<file path="src/rtl/pipe_hazard_ctrl_pkg.sv">
// Shared types and default parameters for the pipeline hazard/sequencing controller.
package pipe_hazard_ctrl_pkg;

  localparam int REG_W_DEF      = 4;
  localparam int WAIT_LIMIT_DEF = 63;
  localparam int CNT_W_DEF      = 16;

  typedef enum logic {
    ST_RUN      = 1'b0,
    ST_MEM_WAIT = 1'b1
  } state_e;

endpackage

</file>
<file path="src/rtl/pipe_hazard_ctrl_if.sv">
// Stage-side signal bundle of the hazard controller: pipeline observations in, freeze/flush out.
interface pipe_hazard_ctrl_if
  import pipe_hazard_ctrl_pkg::*;
#(
  parameter int REG_W = REG_W_DEF,
  parameter int CNT_W = CNT_W_DEF
);

  logic [REG_W-1:0] id_src1;
  logic             id_src1_vld;
  logic [REG_W-1:0] id_src2;
  logic             id_src2_vld;
  logic [REG_W-1:0] exe_dest;
  logic             exe_wb_en;
  logic             exe_mem_read;
  logic [REG_W-1:0] mem_dest;
  logic             mem_wb_en;
  logic             branch_taken;
  logic             mem_req;
  logic             mem_ready;
  logic             if_freeze;
  logic             if_flush;
  logic             id_flush;
  logic             pipe_freeze;
  logic             mem_timeout;
  logic [CNT_W-1:0] stall_cycles;

  modport master (
    output id_src1, id_src1_vld, id_src2, id_src2_vld,
    output exe_dest, exe_wb_en, exe_mem_read, mem_dest, mem_wb_en,
    output branch_taken, mem_req, mem_ready,
    input  if_freeze, if_flush, id_flush, pipe_freeze, mem_timeout, stall_cycles
  );

  modport slave (
    input  id_src1, id_src1_vld, id_src2, id_src2_vld,
    input  exe_dest, exe_wb_en, exe_mem_read, mem_dest, mem_wb_en,
    input  branch_taken, mem_req, mem_ready,
    output if_freeze, if_flush, id_flush, pipe_freeze, mem_timeout, stall_cycles
  );

endinterface

</file>
<file path="src/rtl/pipe_hazard_ctrl_hazard_detect.sv">
// RAW comparators between ID sources and in-flight destinations.
// HAZ_FORWARDING_EN: stall only on load-use against EXE; otherwise any EXE/MEM match stalls.
module pipe_hazard_ctrl_hazard_detect
  import pipe_hazard_ctrl_pkg::*;
#(
  parameter int REG_W = REG_W_DEF
) (
  input  logic [REG_W-1:0] src1,
  input  logic             src1_vld,
  input  logic [REG_W-1:0] src2,
  input  logic             src2_vld,
  input  logic [REG_W-1:0] exe_dest,
  input  logic             exe_wb_en,
  input  logic             exe_mem_read,
  input  logic [REG_W-1:0] mem_dest,
  input  logic             mem_wb_en,
  output logic             stall_req
);

  logic [1:0][REG_W-1:0] src;
  logic [1:0]            vld;
  logic [1:0]            hit_exe;
  logic [1:0]            hit_mem;

  assign src = {src2, src1};
  assign vld = {src2_vld, src1_vld};

  // Register 0 is an ordinary register, so no index is excluded from matching.
  for (genvar gi = 0; gi < 2; gi++) begin : g_src
    assign hit_exe[gi] = vld[gi] && (src[gi] == exe_dest);
    assign hit_mem[gi] = vld[gi] && (src[gi] == mem_dest);
  end

`ifdef HAZ_FORWARDING_EN
  logic unused_mem;
  assign unused_mem = ^{hit_mem, mem_wb_en};
  assign stall_req  = exe_wb_en && exe_mem_read && (|hit_exe);
`else
  logic unused_load;
  assign unused_load = exe_mem_read;
  assign stall_req   = (exe_wb_en && (|hit_exe)) || (mem_wb_en && (|hit_mem));
`endif

endmodule

</file>
<file path="src/rtl/pipe_hazard_ctrl.sv">
// Pipeline sequencer: memory-wait FSM, branch/hazard priority, timeout and stall counter.
// Optional macro HAZ_FORWARDING_EN selects load-use-only stalling in the hazard detector.
module pipe_hazard_ctrl
  import pipe_hazard_ctrl_pkg::*;
#(
  parameter int REG_W      = REG_W_DEF,
  parameter int WAIT_LIMIT = WAIT_LIMIT_DEF,
  parameter int CNT_W      = CNT_W_DEF
) (
  input logic               clk,
  input logic               rst_n,
  pipe_hazard_ctrl_if.slave bus
);

  localparam int WC_W = $clog2(WAIT_LIMIT + 1);

  state_e            state_reg;
  logic [WC_W-1:0]   wait_cnt_reg;
  logic              mem_timeout_reg;
  logic [CNT_W-1:0]  stall_cycles_reg;

  logic stall_req;
  logic frozen;
  logic if_freeze_next;
  logic if_flush_next;
  logic id_flush_next;

  pipe_hazard_ctrl_hazard_detect #(.REG_W(REG_W)) u_hazard_detect (
    .src1         (bus.id_src1),
    .src1_vld     (bus.id_src1_vld),
    .src2         (bus.id_src2),
    .src2_vld     (bus.id_src2_vld),
    .exe_dest     (bus.exe_dest),
    .exe_wb_en    (bus.exe_wb_en),
    .exe_mem_read (bus.exe_mem_read),
    .mem_dest     (bus.mem_dest),
    .mem_wb_en    (bus.mem_wb_en),
    .stall_req    (stall_req)
  );

  // Gated by rst_n so nothing leaks out while reset is held with a pending access.
  always_comb begin
    frozen         = rst_n && bus.mem_req && !bus.mem_ready;
    if_freeze_next = 1'b0;
    if_flush_next  = 1'b0;
    id_flush_next  = 1'b0;
    if (rst_n && !frozen) begin
      if (bus.branch_taken) begin
        if_flush_next = 1'b1;
        id_flush_next = 1'b1;
      end else if (stall_req) begin
        if_freeze_next = 1'b1;
        id_flush_next  = 1'b1;
      end
    end
  end

  assign bus.pipe_freeze  = frozen;
  assign bus.if_freeze    = if_freeze_next;
  assign bus.if_flush     = if_flush_next;
  assign bus.id_flush     = id_flush_next;
  assign bus.mem_timeout  = mem_timeout_reg;
  assign bus.stall_cycles = stall_cycles_reg;

  always_ff @(posedge clk or negedge rst_n) begin
    if (!rst_n) begin
      state_reg        <= ST_RUN;
      wait_cnt_reg     <= '0;
      mem_timeout_reg  <= 1'b0;
      stall_cycles_reg <= '0;
    end else begin
      case (state_reg)
        ST_RUN: begin
          if (bus.mem_req && !bus.mem_ready) state_reg <= ST_MEM_WAIT;
        end
        ST_MEM_WAIT: begin
          if (bus.mem_ready) begin
            state_reg    <= ST_RUN;
            wait_cnt_reg <= '0;
          end else if (wait_cnt_reg != WC_W'(WAIT_LIMIT)) begin
            wait_cnt_reg <= wait_cnt_reg + WC_W'(1);
          end
        end
        default: state_reg <= ST_RUN;
      endcase

      if (wait_cnt_reg == WC_W'(WAIT_LIMIT)) mem_timeout_reg <= 1'b1;

      if (if_freeze_next && !(&stall_cycles_reg))
        stall_cycles_reg <= stall_cycles_reg + CNT_W'(1);
    end
  end

endmodule

</file>
<file path="src/flat_wrapper.sv">
// flat-port wrapper written by rule: the top's interface ports become plain ports
module pipe_hazard_ctrl_flat import pipe_hazard_ctrl_pkg::*;
#(
  parameter int REG_W      = REG_W_DEF,
  parameter int WAIT_LIMIT = WAIT_LIMIT_DEF,
  parameter int CNT_W      = CNT_W_DEF
)
  (clk, rst_n, bus_id_src1, bus_id_src1_vld, bus_id_src2, bus_id_src2_vld, bus_exe_dest, bus_exe_wb_en, bus_exe_mem_read, bus_mem_dest, bus_mem_wb_en, bus_branch_taken, bus_mem_req, bus_mem_ready, bus_if_freeze, bus_if_flush, bus_id_flush, bus_pipe_freeze, bus_mem_timeout, bus_stall_cycles);
  pipe_hazard_ctrl_if #(.REG_W(REG_W), .CNT_W(CNT_W)) bus_i ();
  input logic clk;
  input logic rst_n;
  input wire logic [$bits(bus_i.id_src1)-1:0] bus_id_src1;
  input wire logic [$bits(bus_i.id_src1_vld)-1:0] bus_id_src1_vld;
  input wire logic [$bits(bus_i.id_src2)-1:0] bus_id_src2;
  input wire logic [$bits(bus_i.id_src2_vld)-1:0] bus_id_src2_vld;
  input wire logic [$bits(bus_i.exe_dest)-1:0] bus_exe_dest;
  input wire logic [$bits(bus_i.exe_wb_en)-1:0] bus_exe_wb_en;
  input wire logic [$bits(bus_i.exe_mem_read)-1:0] bus_exe_mem_read;
  input wire logic [$bits(bus_i.mem_dest)-1:0] bus_mem_dest;
  input wire logic [$bits(bus_i.mem_wb_en)-1:0] bus_mem_wb_en;
  input wire logic [$bits(bus_i.branch_taken)-1:0] bus_branch_taken;
  input wire logic [$bits(bus_i.mem_req)-1:0] bus_mem_req;
  input wire logic [$bits(bus_i.mem_ready)-1:0] bus_mem_ready;
  output wire logic [$bits(bus_i.if_freeze)-1:0] bus_if_freeze;
  output wire logic [$bits(bus_i.if_flush)-1:0] bus_if_flush;
  output wire logic [$bits(bus_i.id_flush)-1:0] bus_id_flush;
  output wire logic [$bits(bus_i.pipe_freeze)-1:0] bus_pipe_freeze;
  output wire logic [$bits(bus_i.mem_timeout)-1:0] bus_mem_timeout;
  output wire logic [$bits(bus_i.stall_cycles)-1:0] bus_stall_cycles;
  assign bus_i.id_src1 = bus_id_src1;
  assign bus_i.id_src1_vld = bus_id_src1_vld;
  assign bus_i.id_src2 = bus_id_src2;
  assign bus_i.id_src2_vld = bus_id_src2_vld;
  assign bus_i.exe_dest = bus_exe_dest;
  assign bus_i.exe_wb_en = bus_exe_wb_en;
  assign bus_i.exe_mem_read = bus_exe_mem_read;
  assign bus_i.mem_dest = bus_mem_dest;
  assign bus_i.mem_wb_en = bus_mem_wb_en;
  assign bus_i.branch_taken = bus_branch_taken;
  assign bus_i.mem_req = bus_mem_req;
  assign bus_i.mem_ready = bus_mem_ready;
  assign bus_if_freeze = bus_i.if_freeze;
  assign bus_if_flush = bus_i.if_flush;
  assign bus_id_flush = bus_i.id_flush;
  assign bus_pipe_freeze = bus_i.pipe_freeze;
  assign bus_mem_timeout = bus_i.mem_timeout;
  assign bus_stall_cycles = bus_i.stall_cycles;
  pipe_hazard_ctrl #(.REG_W(REG_W), .WAIT_LIMIT(WAIT_LIMIT), .CNT_W(CNT_W)) u_core (.clk(clk), .rst_n(rst_n), .bus(bus_i));
endmodule
</file>
<file path="config.mk">
export PLATFORM = ihp-sg13g2
export DESIGN_NAME = pipe_hazard_ctrl_flat
export DESIGN_NICKNAME = d
export VERILOG_FILES = /design/src/rtl/pipe_hazard_ctrl_pkg.sv /design/src/rtl/pipe_hazard_ctrl_if.sv /design/src/rtl/pipe_hazard_ctrl_hazard_detect.sv /design/src/rtl/pipe_hazard_ctrl.sv /design/src/flat_wrapper.sv
export SDC_FILE = /design/constraint.sdc
export NUM_CORES = 1
export LEC_CHECK = 0
export ABC_CLOCK_PERIOD_IN_PS = 1800
export BUFFER_PORTS_ARGS = -buffer_cell sg13g2_buf_2
export CAP_MARGIN = 30
export CORE_UTILIZATION = 55
export CTS_CLUSTER_SIZE = 7
export DETAILED_ROUTE_END_ITERATION = 8
export PLACE_DENSITY_LB_ADDON = 0.05
export SYNTH_ARGS = -nofsm -noshare
export SYNTH_HDL_FRONTEND = slang
export SYNTH_SLANG_ARGS = --single-unit
export TNS_END_PERCENT = 50
</file>
<file path="constraint.sdc">
create_clock -name clk -period 1.8 [get_ports clk]
set_input_delay 0.09 -clock clk [delete_from_list [all_inputs] [get_ports clk]]
set_output_delay 0.09 -clock clk [all_outputs]
set_load 0.05 [all_outputs]
</file>
# ---- After elaboration in Yosys (flattened, before gate mapping)
# Cells that the tools add are included.
dict set report classes {
  addsub 2
  mul 0
  n_div 0
  order_cmp 0
  eq_ne 6
  n_shift 0
  n_mux 12
  n_bitwise 1
  reduce_logical 20
}
# operator count
set ops {}
lappend ops {{adder 16 x 1 -> 16 bit (second input constant)} 1}
lappend ops {{== test 4 bit} 4}
lappend ops {{AND reduction 16 bit} 1}
lappend ops {{two-way mux 6 bit} 2}
lappend ops {{logical AND 1 bit} 11}
lappend ops {{two-way mux 1 bit} 9}
lappend ops {{adder 6 x 1 -> 6 bit (second input constant)} 1}
lappend ops {{== test 6 bit (second input constant)} 1}
lappend ops {{inequality test 6 bit (second input constant)} 1}
lappend ops {{OR reduction 2 bit} 2}
lappend ops {{logical NOT 1 bit} 3}
lappend ops {{one-hot mux 1 bit (2 select lines)} 1}
lappend ops {{AND reduction 2 bit} 1}
lappend ops {{nonzero test 2 bit} 1}
lappend ops {{logical OR 1 bit} 1}
lappend ops {{NOT 1 bit} 1}
dict set report word_totals {
  reg_bits 24
  latchBits 0
  mem_bits_rw 0
  mem_bits_ro 0
  input_bits 26
  wordCells 45
  mem_count 0
}

# ---- Longest topological paths before layout
# Gate-level depths: netlist (run 1).
dict set report depth {
  depth_word 9
  depth_mapped 8
  ltp_nobuf 6
}

# ---- Modules after synthesis
# Synthesis (run 1) repeated with hierarchy kept, for this count alone.
dict set report unflattened {
  cells_unflattened 150
  hier_area_um2 2507.5
}
# mod instances cells_per_inst area_each_um2 seq_area_each_um2
set modules_own_cells {}
lappend modules_own_cells {pipe_hazard_ctrl 1 125 2184.5 1175.7}
lappend modules_own_cells {pipe_hazard_ctrl_hazard_detect 1 25 323.0 0.0}

# ---- Worst setup path after synthesis (run 1)
# Ideal clock, no wire load.
dict set report synth_timing {
  path_type {register to register}
  start {reg u_core.stall_cycles_reg[1], in the netlist u_core.bus.stall_cycles[1]}
  end {reg u_core.stall_cycles_reg[3], in the netlist u_core.bus.stall_cycles[3]}
  setup_time_ns 0.131
  arrival_ns 1.204
  slack_ns 0.464
  path_stages_with_launch 8
  path_buffers 1
  cell_sequence {dfrbpq_1 and4_1 and3_1 nand4_1 buf_4 nor2_2 nor4_1 xor2_1}
}
dict set report synth_between {
  elab_chain_cells 3
  elab_cells_between_ends 4
  cone_classes {1 x add/sub; 3 x reduce/logical}
}
# element line_no
set synth_lines {}
lappend synth_lines {{from (decl)} pipe_hazard_ctrl.sv:20} ;# logic [CNT_W-1:0] stall_cycles_reg;
lappend synth_lines {{from (signal assigned)} pipe_hazard_ctrl.sv:90} ;# stall_cycles_reg <= stall_cycles_reg + CNT_W'(1);
lappend synth_lines {{parallel branches: the longest is 3 deep, another holds adder 16 x 1 -> 16 bit} n/a}
# Several ways; the timed one is not identified.
# A chain may end at the register's enable or synchronous reset.

# ---- Final worst setup path (run 1)
dict set report layout_timing {
  start {reg u_core.stall_cycles_reg[1], in the netlist u_core.bus.stall_cycles[1]}
  end {reg u_core.stall_cycles_reg[11], in the netlist u_core.bus.stall_cycles[11]}
}
# The elaborated chain is that of the path after synthesis.

==> run_results.csv, run 1 <==
group,metric,value,unit
clock_tree,cts_max_level,2,
clock_tree,post_cts_resize_count,0,
drt,final_antenna_net_count,0,
drt,drt_wl_total,4700,um
yosys,syn_area,2540,sq um
sta,drv_slew,0,
clock_tree,cts_root_buffer,"buf_2",
worst_setup_path,crit_arrival,1470,ps
placed_design,hpwlAfterDp,3920,um
clock_tree,cts_tree,"built",
worst_setup_path,cp.buffers_inverters,1,
worst_hold_path,min-delay-path-class,"in2reg",
sta,tns,0,ps
clock_tree,clockBufferDepth,2,
worst_hold_path,hold_depth,2,
cells_and_area,fin_util,68.9,%
job,drv_cap,0,
floorplanning,die_area,10600,sq um
run_status,status,"finished, final reports clean",
drt,wire_per_inst,22.7,um
grt,metal3_usage,9.69,%
yosys,netlist_instances,155,
drt,route.metal4.wl,93,um
worst_setup_path,cp_max_fo,7,
grt,grt-busiest-layer,"Metal2",
clock_tree,numCtsBuffers,5,
worst_setup_path,worstSetupPathDepth,6,
worst_setup_path,critPathKind,"reg2reg",
grt,grt_max_degree,9,
sta,drv_fanout,0,
cells_and_area,largest_reg_flops,16,
worst_setup_path,crit_required,1870,ps
yosys,synth_fp_nets,181,
floorplanning,core,4320,sq um
grt,grtUsagemetal2,16.8,%
drt,vias,1204,
pwr,power_density,398,nW/um^2
sta,max_freq,712,MHz
sta,tightest_slew,231,ps
floorplanning,num_io_pins,47,
drt,metal2Wirelength,2610,um
worst_setup_path,crit_chain,"and4_1 -> and3_1 -> nand4_1 -> buf_1 -> nor4_1 -> xor2_1",
placed_design,portBuffers,45,
grt,grt_util_all_layers,6.44,%
floorplanning,taps,0,
yosys,ys_warn_count,1,
cells_and_area,num_antenna_cells,0,
placed_design,routabilityCongestion,0.515,
worst_setup_path,r2r-start,"u_core.bus.stall_cycles[1]",
cells_and_area,drive_gt1_share,25.1,%
drt,wl_metal3,1990,um
drt,vias_per_cell,5.82,
worst_setup_path,r2r_cells,6,
floorplanning,rows,17,
sta,setup_violations,0,
worst_setup_path,crit_family,"simple AND/OR/NAND/NOR gates",
worst_setup_path,crit_path_start_kind,"flip-flop",
cells_and_area,nets,235,
sta,min_period,1400,ps
worst_setup_path,r2r_setup_slack,400,ps
yosys,yosysUniqueCellTypes,27,
grt,gr-usage-metal4,0.231,%
worst_hold_path,hp-start,"bus_mem_ready",
worst_hold_path,hold_path_end,"u_core.state_reg",
grt,first_global_vias,1272,
clock_tree,hold_buffers,0,
floorplanning,fp.dieW,103,um
clock_tree,cts_setup_buffers,0,
clock_tree,clk_pin_slew_worst_paths,70,ps
clock_tree,clock-sinks,24,
grt,antenna_found_initial,0,
floorplanning,initial_core_util,58.7,%
sta,post-route-period-util,78.0,%
grt,grt_pass1_wl,7730,um
worst_setup_path,cpPeakStageDelay,230,ps
sta,rsz0062_at_grt,"no",
sta,slew_headroom,90.8,%
drt,drc_errors,0,
cells_and_area,syn2layout_area_growth,17.2,%
pwr,vdd_drop_max,4.63,mV
grt,grt_overflow_total,0,
worst_setup_path,rr_endpoint,"u_core.bus.stall_cycles[11]",
pwr,power_leakage,97.0,nW
worst_setup_path,worstSetupEndpointType,"flip-flop",
cells_and_area,fill_cells,222,
clock_tree,clock_latency,190,ps
yosys,ys_ff_latch,24,
floorplanning,die_h,103,um
drt,dr.pass1.iters,4,
worst_setup_path,slowest_stage,"dfrbpq_1",
yosys,synth.avg_cell_area,16.4,sq um
sta,hold_viol,0,
yosys,ys_seq_area_share,46.4,%
drt,drt_iter0_markers,55,
sta,skew,5.67,ps
## where the power goes
part	total, W	switching (W)	internal (W)
combinational	0.000218	0.000139	0.0000790
clock	0.000155	0.0000998	0.0000556
sequential	0.000810	0.0000309	0.000779
total	0.00118	0.000270	0.000913
## cell usage after synthesis
cell	number	area share, %
a21o_1	3	1.5
a21oi_1	8	2.9
a22oi_1	4	1.7
and2_1	1	0.36
and3_1	5	2.5
and4_1	2	1.1
buf_1	1	0.29
buf_4	2	1.1
buf_8	1	0.93
dfrbpq_1	24	46
inv_1	12	2.6
mux2_1	2	1.4
nand2_1	11	3.1
nand2b_1	4	1.4
nand3_1	7	2.5
nand3b_1	1	0.50
nand4_1	2	0.86
nor2_1	10	2.9
nor2_2	1	0.43
nor2b_1	8	2.9
nor3_1	10	3.6
nor3_2	1	0.64
nor4_1	7	3.0
o21ai_1	2	0.72
or2_1	1	0.36
xnor2_1	7	4.0
xor2_1	18	10
## layout by cell type (no fill, tap or decap), drive strengths merged
master,netlist,layout
buf,4,56
nand4,2,2
o21ai,2,2
nand2,11,11
or2,1,1
nor2,11,11
mux2,2,2
and3,5,5
nor2b,8,8
inv,12,12
nor4,7,7
a22oi,4,4
xnor2,7,7
a21o,3,3
nor3,11,11
dfrbpq,24,24
xor2,18,18
nand3b,1,1
a21oi,8,8
and4,2,2
nand2b,4,4
and2,1,1
nand3,7,7
## through the flow
step	area [sq um]	setup slack [ps]	hold slack [ps]	std cells	total power [W]
final	2970	396	61.4	207	0.00118
after global routing	2970	276	53.9	207	0.00123
after CTS	2970	396	49.4	207	0.00119
after detailed placement	2930	427	267	202	0.00104
after global placement	2930	436	265	202	0.00103
after floorplan	2540	464	146	155	0.000957
## worst reg2reg max path: stages (launching register included)
cell	delay, ps
dfrbpq_1	230
and4_1	210
and3_1	160
nand4_1	210
buf_1	180
nor4_1	160
xor2_1	140
## final cells by class
cell class,instances,area (sq um),area share [%]
Clock buffer,5,45.4,1.53
Inverter,12,65.3,2.20
Multi-Input combinational cell,115,1240,41.5
Sequential cell,24,1180,39.5
Timing Repair Buffer,51,452,15.2
## how the worst max path moves through the flow
stage / to / from
after floorplan: u_core.bus.stall_cycles[3] / u_core.bus.stall_cycles[1]
after global placement: u_core.bus.stall_cycles[12] / u_core.bus.stall_cycles[1]
after detailed placement: u_core.bus.stall_cycles[10] / u_core.bus.stall_cycles[1]
after CTS: u_core.bus.stall_cycles[10] / u_core.bus.stall_cycles[1]
after global routing: u_core.bus.stall_cycles[10] / u_core.bus.stall_cycles[1]
final: u_core.bus.stall_cycles[11] / u_core.bus.stall_cycles[1]
## kinds of logic (layout without fill, tap and decap cells)
| family | count (synthesis) | after routing | synth area share [%] |
|---|---|---|---|
| compound gates | 17 | 17 | 6.79 |
| mux | 2 | 2 | 1.43 |
| simple gates | 71 | 71 | 26.2 |
| flops | 24 | 24 | 46.4 |
| xor+xnor | 25 | 25 | 14.3 |
| buf+inv | 16 | 68 | 4.94 |
## layer usage
metal / vias up / share of wire, %
Metal2: 537 / 56
Metal5: - / 0
Metal4: 0 / 2.0
Metal1: 649 / -
Metal3: 18 / 42
No activity file was read; power rests on OpenSTA's default activity.
==> run 2: changes to the inputs <==
--- a/config.mk
+++ b/config.mk
@@ -5,10 +5,10 @@
 export SDC_FILE = /design/constraint.sdc
 export NUM_CORES = 1
 export LEC_CHECK = 0
-export ABC_CLOCK_PERIOD_IN_PS = 1800
+export ABC_CLOCK_PERIOD_IN_PS = 1300
 export BUFFER_PORTS_ARGS = -buffer_cell sg13g2_buf_2
 export CAP_MARGIN = 30
-export CORE_UTILIZATION = 55
+export CORE_UTILIZATION = 52
 export CTS_CLUSTER_SIZE = 7
 export DETAILED_ROUTE_END_ITERATION = 8
 export PLACE_DENSITY_LB_ADDON = 0.05
==> constraint.sdc (replaced) <==
create_clock -name clk -period 1.3 [get_ports clk]
set_input_delay 0.065 -clock clk [delete_from_list [all_inputs] [get_ports clk]]
set_output_delay 0.065 -clock clk [all_outputs]
set_load 0.05 [all_outputs]
==> run 2 against run 1 <==
Effect of this change: clock skew shrank 2.8 ps; routed wire length grew 10%; register-to-register slack lost 310 ps; setup slack lost 310 ps; largest cell class unchanged.
==> run_results.csv, run 2 (synthesis gave the netlist of run 1 again) <==
group,metric,value,unit
cells_and_area,syn2layout_area_growth,22.3,%
placed_design,dpl_worst_slack,0.767,ps
worst_setup_path,crit_family,"simple AND/OR/NAND/NOR gates",
floorplanning,initial_core_util,53.9,%
placed_design,hpwlAfterDp,4120,um
pwr,power_leakage,117,nW
worst_setup_path,slowest_stage,"dfrbpq_2",
floorplanning,die_h,105,um
grt,grt_pass1_wl,7850,um
worst_hold_path,hp-start,"bus_mem_req",
drt,wl_metal3,2030,um
grt,grt_overflow_total,0,
pwr,power_density,544,nW/um^2
worst_setup_path,crit_required,1370,ps
drt,final_antenna_net_count,0,
sta,min_period,1210,ps
drt,wire_per_inst,23.7,um
cells_and_area,fill_cells,243,
sta,hold_viol,0,
sta,post-route-period-util,93.3,%
floorplanning,core,4700,sq um
clock_tree,cts_root_buffer,"buf_2",
grt,antenna_found_initial,0,
sta,max_freq,825,MHz
pwr,p_total,0.00169,W
grt,first_global_vias,1272,
placed_design,routabilityCongestion,0.599,
grt,grt_util_all_layers,6.64,%
sta,setup_ws,87.5,ps
grt,grt_max_degree,9,
job,drv_cap,0,
run_status,status,"finished, final reports clean",
worst_setup_path,cp.buffers_inverters,2,
cells_and_area,drive_gt1_share,27.5,%
drt,drt_wl_total,5160,um
sta,rsz0062_at_grt,"yes",
sta,holdWs,39.8,ps
clock_tree,clockBufferDepth,2,
cells_and_area,seq_area,1180,sq um
sta,skew,2.86,ps
worst_setup_path,cpPeakStageDelay,220,ps
cells_and_area,final_cell_mix,"50 x buf_2, 20 x dfrbpq_1, 18 x xor2_1, 14 x buf_1, 12 x inv_1",
floorplanning,fp.dieW,105,um
drt,dr.pass1.iters,4,
worst_setup_path,crit_arrival,1290,ps
sta,drv_slew,0,
floorplanning,rows,18,
worst_setup_path,crit_start,"u_core.bus.stall_cycles[3]",
clock_tree,numCtsBuffers,5,
drt,metal2Wirelength,2830,um
floorplanning,die_area,11000,sq um
drt,drc_errors,0,
drt,vias_per_cell,5.71,
worst_setup_path,worstSetupEndpointType,"flip-flop",
pwr,vdd_drop_max,3.93,mV
drt,vias,1244,
drt,route.metal4.wl,304,um
worst_setup_path,r2r-start,"u_core.bus.stall_cycles[3]",
cells_and_area,fin_util,66.0,%
worst_setup_path,critPathKind,"reg2reg",
sta,setup_violations,0,
worst_hold_path,min-delay-path-class,"in2reg",
cells_and_area,nets,244,
sta,drv_fanout,0,
drt,drt_iter0_markers,93,
placed_design,portBuffers,45,
worst_setup_path,cp_max_fo,8,
clock_tree,cts_tree,"built",
clock_tree,clock_latency,200,ps
clock_tree,cts_max_level,2,
cells_and_area,final_common_cell,"buf_2",
floorplanning,num_io_pins,47,
clock_tree,hold_buffers,0,
floorplanning,taps,0,
clock_tree,clk_pin_slew_worst_paths,70,ps
sta,tightest_slew,219,ps
cells_and_area,num_antenna_cells,0,
cells_and_area,largest_reg_flops,16,
clock_tree,clock-sinks,24,
sta,slew_headroom,91.3,%
cells_and_area,multi_input_area,1250,sq um
worst_setup_path,crit_path_start_kind,"flip-flop",
worst_setup_path,crit_chain,"and4_1 -> and3_1 -> nand4_1 -> buf_4 -> buf_1 -> nor4_2 -> xor2_1",
==> run 2: cell count changes in the layout (fill, tap and decap cells not counted) <==
| cell | change |
|---|---|
| buf_1 | +8 |
| buf_4 | +2 |
| buf_8 | +1 |
| dfrbpq_1 | -4 |
| dfrbpq_2 | +4 |
| nor4_1 | -1 |
| nor4_2 | +1 |
==> run 2: what timing repair did <==
action                                 CTS  global route
setup endpoints to repair                3            15
setup buffers                            0             5
pin swaps                                1             3
endpoints found under the hold margin    0             0
gates resized for setup                  1             3
==> run 2: stage by stage <==
stage	std cells	setup TNS, ps	instance area (sq um)
floorplan	155	0	2540
global placement	206	0	2970
detailed placement	206	0	2970
CTS	213	0	3040
global route	218	-56.9	3100
finish	218	0	3100
==> run 2: worst paths after layout <==
check,to,slack (ps),cells after the start
setup / recovery,u_core.bus.stall_cycles[11],90,7
hold / removal,u_core.state_reg,40,3
setup reg to reg,u_core.bus.stall_cycles[11],90,7
hold reg to reg,u_core.bus.mem_timeout,290,1
max in group asynchronous,u_core.bus.mem_timeout,680,3
min in group asynchronous,u_core.state_reg,100,1
==> run 2: final cells by class <==
type | instances | share of cell area, %
repair buffers | 60 | 17.7
multi-input cells | 115 | 40.2
clock buffers | 7 | 1.93
inverters | 12 | 2.11
flip-flops and latches | 24 | 38.1
==> run 2: worst register-to-register path: cells and delay by family, from the launching register on <==
kind	cells	stage delay (ps)
xor gates and xnor gates	1	130
buffers and inverters	2	210
DFF	1	220
and+or+nand+nor	4	540
==> run 2: metal layers <==
layer,GRT usage [%],share of wire (%),vias to the layer above
Metal1,-,-,669
Metal4,0.269,5.9,0
Metal2,17.9,55,534
Metal3,9.49,39,41
Metal5,0,0,-
==> run 2: where the power goes <==
part           switching [W]  internal (W)
sequential         0.0000430       0.00109
combinational       0.000197      0.000116
clock               0.000150     0.0000942
total               0.000390       0.00130
==> run 3: changes to the inputs <==
--- a/config.mk
+++ b/config.mk
@@ -14,5 +14,6 @@
 export PLACE_DENSITY_LB_ADDON = 0.05
 export SYNTH_ARGS = -nofsm -noshare
 export SYNTH_HDL_FRONTEND = slang
+export SYNTH_HIERARCHICAL = 1
 export SYNTH_SLANG_ARGS = --single-unit
 export TNS_END_PERCENT = 50
==> run 3 against run 2 <==
Effect of this change: routed wire length up 0.50%; die area down 0.76%; count of clock-buffer cells in the layout down 2.
==> run_results.csv, run 3 <==
group,metric,value,unit
clock_tree,clk_pin_slew_worst_paths,70,ps
worst_setup_path,crit_arrival,1140,ps
floorplanning,die_area,10900,sq um
worst_setup_path,r2r_cells,4,
cells_and_area,syn2layout_area_growth,22.9,%
clock_tree,cts_max_level,2,
clock_tree,cts_root_buffer,"buf_2",
yosys,ys_warn_count,5,
worst_setup_path,slowest_stage,"or3_1",
worst_setup_path,crit_chain,"buf_2 -> xor2_1 -> nor3_1 -> nand4_1 -> nand4_1 -> nand2b_1 -> or3_1 -> buf_1 -> inv_4 -> buf_8 -> buf_4",
worst_setup_path,endpoint,"bus_if_freeze",
worst_setup_path,crit_start,"bus_exe_dest[3]",
worst_setup_path,r2r_setup_slack,110,ps
sta,min_period,1200,ps
cells_and_area,nets,243,
pwr,power_density,499,nW/um^2
drt,vias,1305,
drt,wire_per_inst,24.1,um
grt,antenna_found_initial,0,
pwr,p_seq_share,70.5,%
grt,grt_max_degree,9,
cells_and_area,num_antenna_cells,0,
grt,grt_util_all_layers,6.95,%
grt,grt_pass1_wl,8130,um
clock_tree,hold_buffers,0,
cells_and_area,final_cell_mix,"51 x buf_2, 24 x dfrbpq_1, 16 x xor2_1, 16 x buf_1, 13 x a21oi_1",
worst_setup_path,worstSetupEndpointType,"output pin",
sta,tns,0,ps
yosys,synth.avg_cell_area,16.7,sq um
placed_design,hpwlAfterDp,4240,um
pwr,power.switching,0.000325,W
cells_and_area,postLayoutCellArea,3080,sq um
floorplanning,core,4700,sq um
pwr,vdd_drop_max,3.64,mV
grt,first_global_vias,1282,
clock_tree,numCtsBuffers,5,
drt,drt_iter0_markers,65,
drt,drc_errors,0,
floorplanning,fp.dieW,104,um
cells_and_area,drive_gt1_share,26.0,%
sta,holdWs,46.7,ps
clock_tree,clockBufferDepth,2,
run_status,status,"finished, final reports clean",
worst_setup_path,r2r-start,"u_core/bus.stall_cycles[0]",
floorplanning,num_io_pins,47,
worst_setup_path,critPathKind,"in2out",
worst_setup_path,crit_path_start_kind,"input pin",
sta,setup_violations,0,
pwr,power_leakage,114,nW
pwr,comb_power_share,14.9,%
yosys,yosysUniqueCellTypes,28,
cells_and_area,seq_area,1180,sq um
sta,drv_slew,0,
floorplanning,initial_core_util,53.3,%
pwr,pwr-share-clk,14.7,%
yosys,synth_largest_area_cell,"dfrbpq_1",
grt,grt_overflow_total,0,
floorplanning,taps,0,
drt,final_antenna_net_count,0,
worst_setup_path,cpPeakStageDelay,150,ps
clock_tree,clock-sinks,24,
sta,drv_fanout,0,
job,drv_cap,0,
worst_hold_path,min-delay-path-class,"in2reg",
floorplanning,rows,18,
pwr,p_total,0.00154,W
drt,dr.pass1.iters,4,
pwr,p_int,0.00121,W
worst_setup_path,cp_max_fo,7,
placed_design,place_area,3000,sq um
yosys,synthMostInstantiatedCell,"dfrbpq_1",
yosys,yosys.area.top_type_share,46.9,%
yosys,ys_ff_latch,24,
worst_setup_path,rr_endpoint,"u_core/bus.stall_cycles[12]",
worst_setup_path,worstSetupPathDepth,11,
cells_and_area,multi_input_area,1240,sq um
clock_tree,cts_tree,"built",
yosys,synth_fp_nets,176,
sta,hold_viol,0,
placed_design,portBuffers,45,
cells_and_area,fill_cells,260,
yosys,synth_area_leaders,"dfrbpq_1 47%, xor2_1 9.3%, a21oi_1 4.7%",
yosys,synth_flop_cell,"dfrbpq_1",
clock_tree,clock_latency,210,ps
floorplanning,die_h,104,um
pwr,switching_share,21.1,%
worst_setup_path,cp.buffers_inverters,5,
sta,skew,9.76,ps
worst_setup_path,crit_family,"simple AND/OR/NAND/NOR gates",
yosys,netlist_instances,150,
placed_design,routabilityCongestion,0.530,
drt,vias_per_cell,6.07,
sta,post-route-period-util,92.5,%
worst_setup_path,cp_common_cell,"nand4_1",
sta,slew_headroom,87.4,%
yosys,syn_area,2510,sq um
drt,drt_wl_total,5190,um
sta,tightest_slew,316,ps
sta,max_freq,832,MHz
clock_tree,cts_setup_buffers,0,
worst_setup_path,crit_required,1240,ps
cells_and_area,final_common_cell,"buf_2",
yosys,ys_seq_area_share,46.9,%
yosys,synth_top_cells_by_count,"24 x dfrbpq_1, 16 x xor2_1, 13 x a21oi_1",
cells_and_area,largest_reg_flops,16,
run 3: cell count changes after synthesis, sizes merged, moves of 5 or more:
cell / previous run / this run
nand4: 2 / 8
and2: 1 / 9
nor2b: 8 / 3
a21oi: 8 / 13
nand2: 11 / 5
run 3: cell families (layout without fill, tap and decap cells):
kind of cell / count (synthesis) / after routing / share of synthesized area, %
and+or+nand+nor: 66 / 66 / 24.8
AOI/OAI and AO/OA: 23 / 23 / 9.69
xor gates and xnor gates: 20 / 20 / 11.6
buffers and inverters: 13 / 78 / 4.12
DFF: 24 / 24 / 46.9
muxes: 4 / 4 / 2.89
run 3: what timing repair did:
item                                    CTS  global route
endpoints found under the setup margin    1             1
gates resized for setup                   3             3
pin swaps                                 0             5
run 3: how the worst min path moves through the flow:
stage	start	endpoint	slack, ps	cells past startpoint
3_3_place_gp	bus_mem_req	u_core/state_reg	260	3
5_1_grt	bus_mem_req	u_core/state_reg	50	3
3_5_place_dp	bus_mem_req	u_core/state_reg	270	3
2_1_floorplan	rst_n	u_core/bus.mem_timeout	160	0
6_report	bus_mem_req	u_core/state_reg	50	3
4_1_cts	bus_mem_req	u_core/state_reg	40	3
run 3: through the flow:
stage,cells,setup WS [ps],utilization [%]
3_5_place_dp,210,-116,63.9
3_3_place_gp,210,-89.4,63.9
5_1_grt,215,-3.18,65.5
6_report,215,97.6,65.5
4_1_cts,215,40.7,65.0
2_1_floorplan,150,35.7,-
run 3: power by group through the flow:
stage | clock network [W] | registers (W) | logic [W]
final | 0.000225 | 0.00108 | 0.000229
after CTS | 0.000232 | 0.00108 | 0.000226
after global placement | 0 | 0.00110 | 0.000212
after global routing | 0.000262 | 0.00109 | 0.000247
after floorplan | 0 | 0.00114 | 0.0000887
after detailed placement | 0 | 0.00110 | 0.000225
run 3: routing by layer:
metal	vias up	wire [um]	track usage, %
Metal4	0	86	0
Metal2	604	2890	18.4
Metal5	-	0	0
Metal1	676	-	-
Metal3	25	2210	10.5
run 3: layout make-up:
cell class | instances | share of cell area (%)
clock buffers | 5 | 1.47
repair buffers | 64 | 18.5
flip-flops and latches | 24 | 38.1
multi-input cells | 113 | 40.1
inverters | 9 | 1.77
run 3: tightest hold or removal path, stage by stage:
cell and delay [ps]:
buf_2 70, nor2_1 60, nor2_1 30
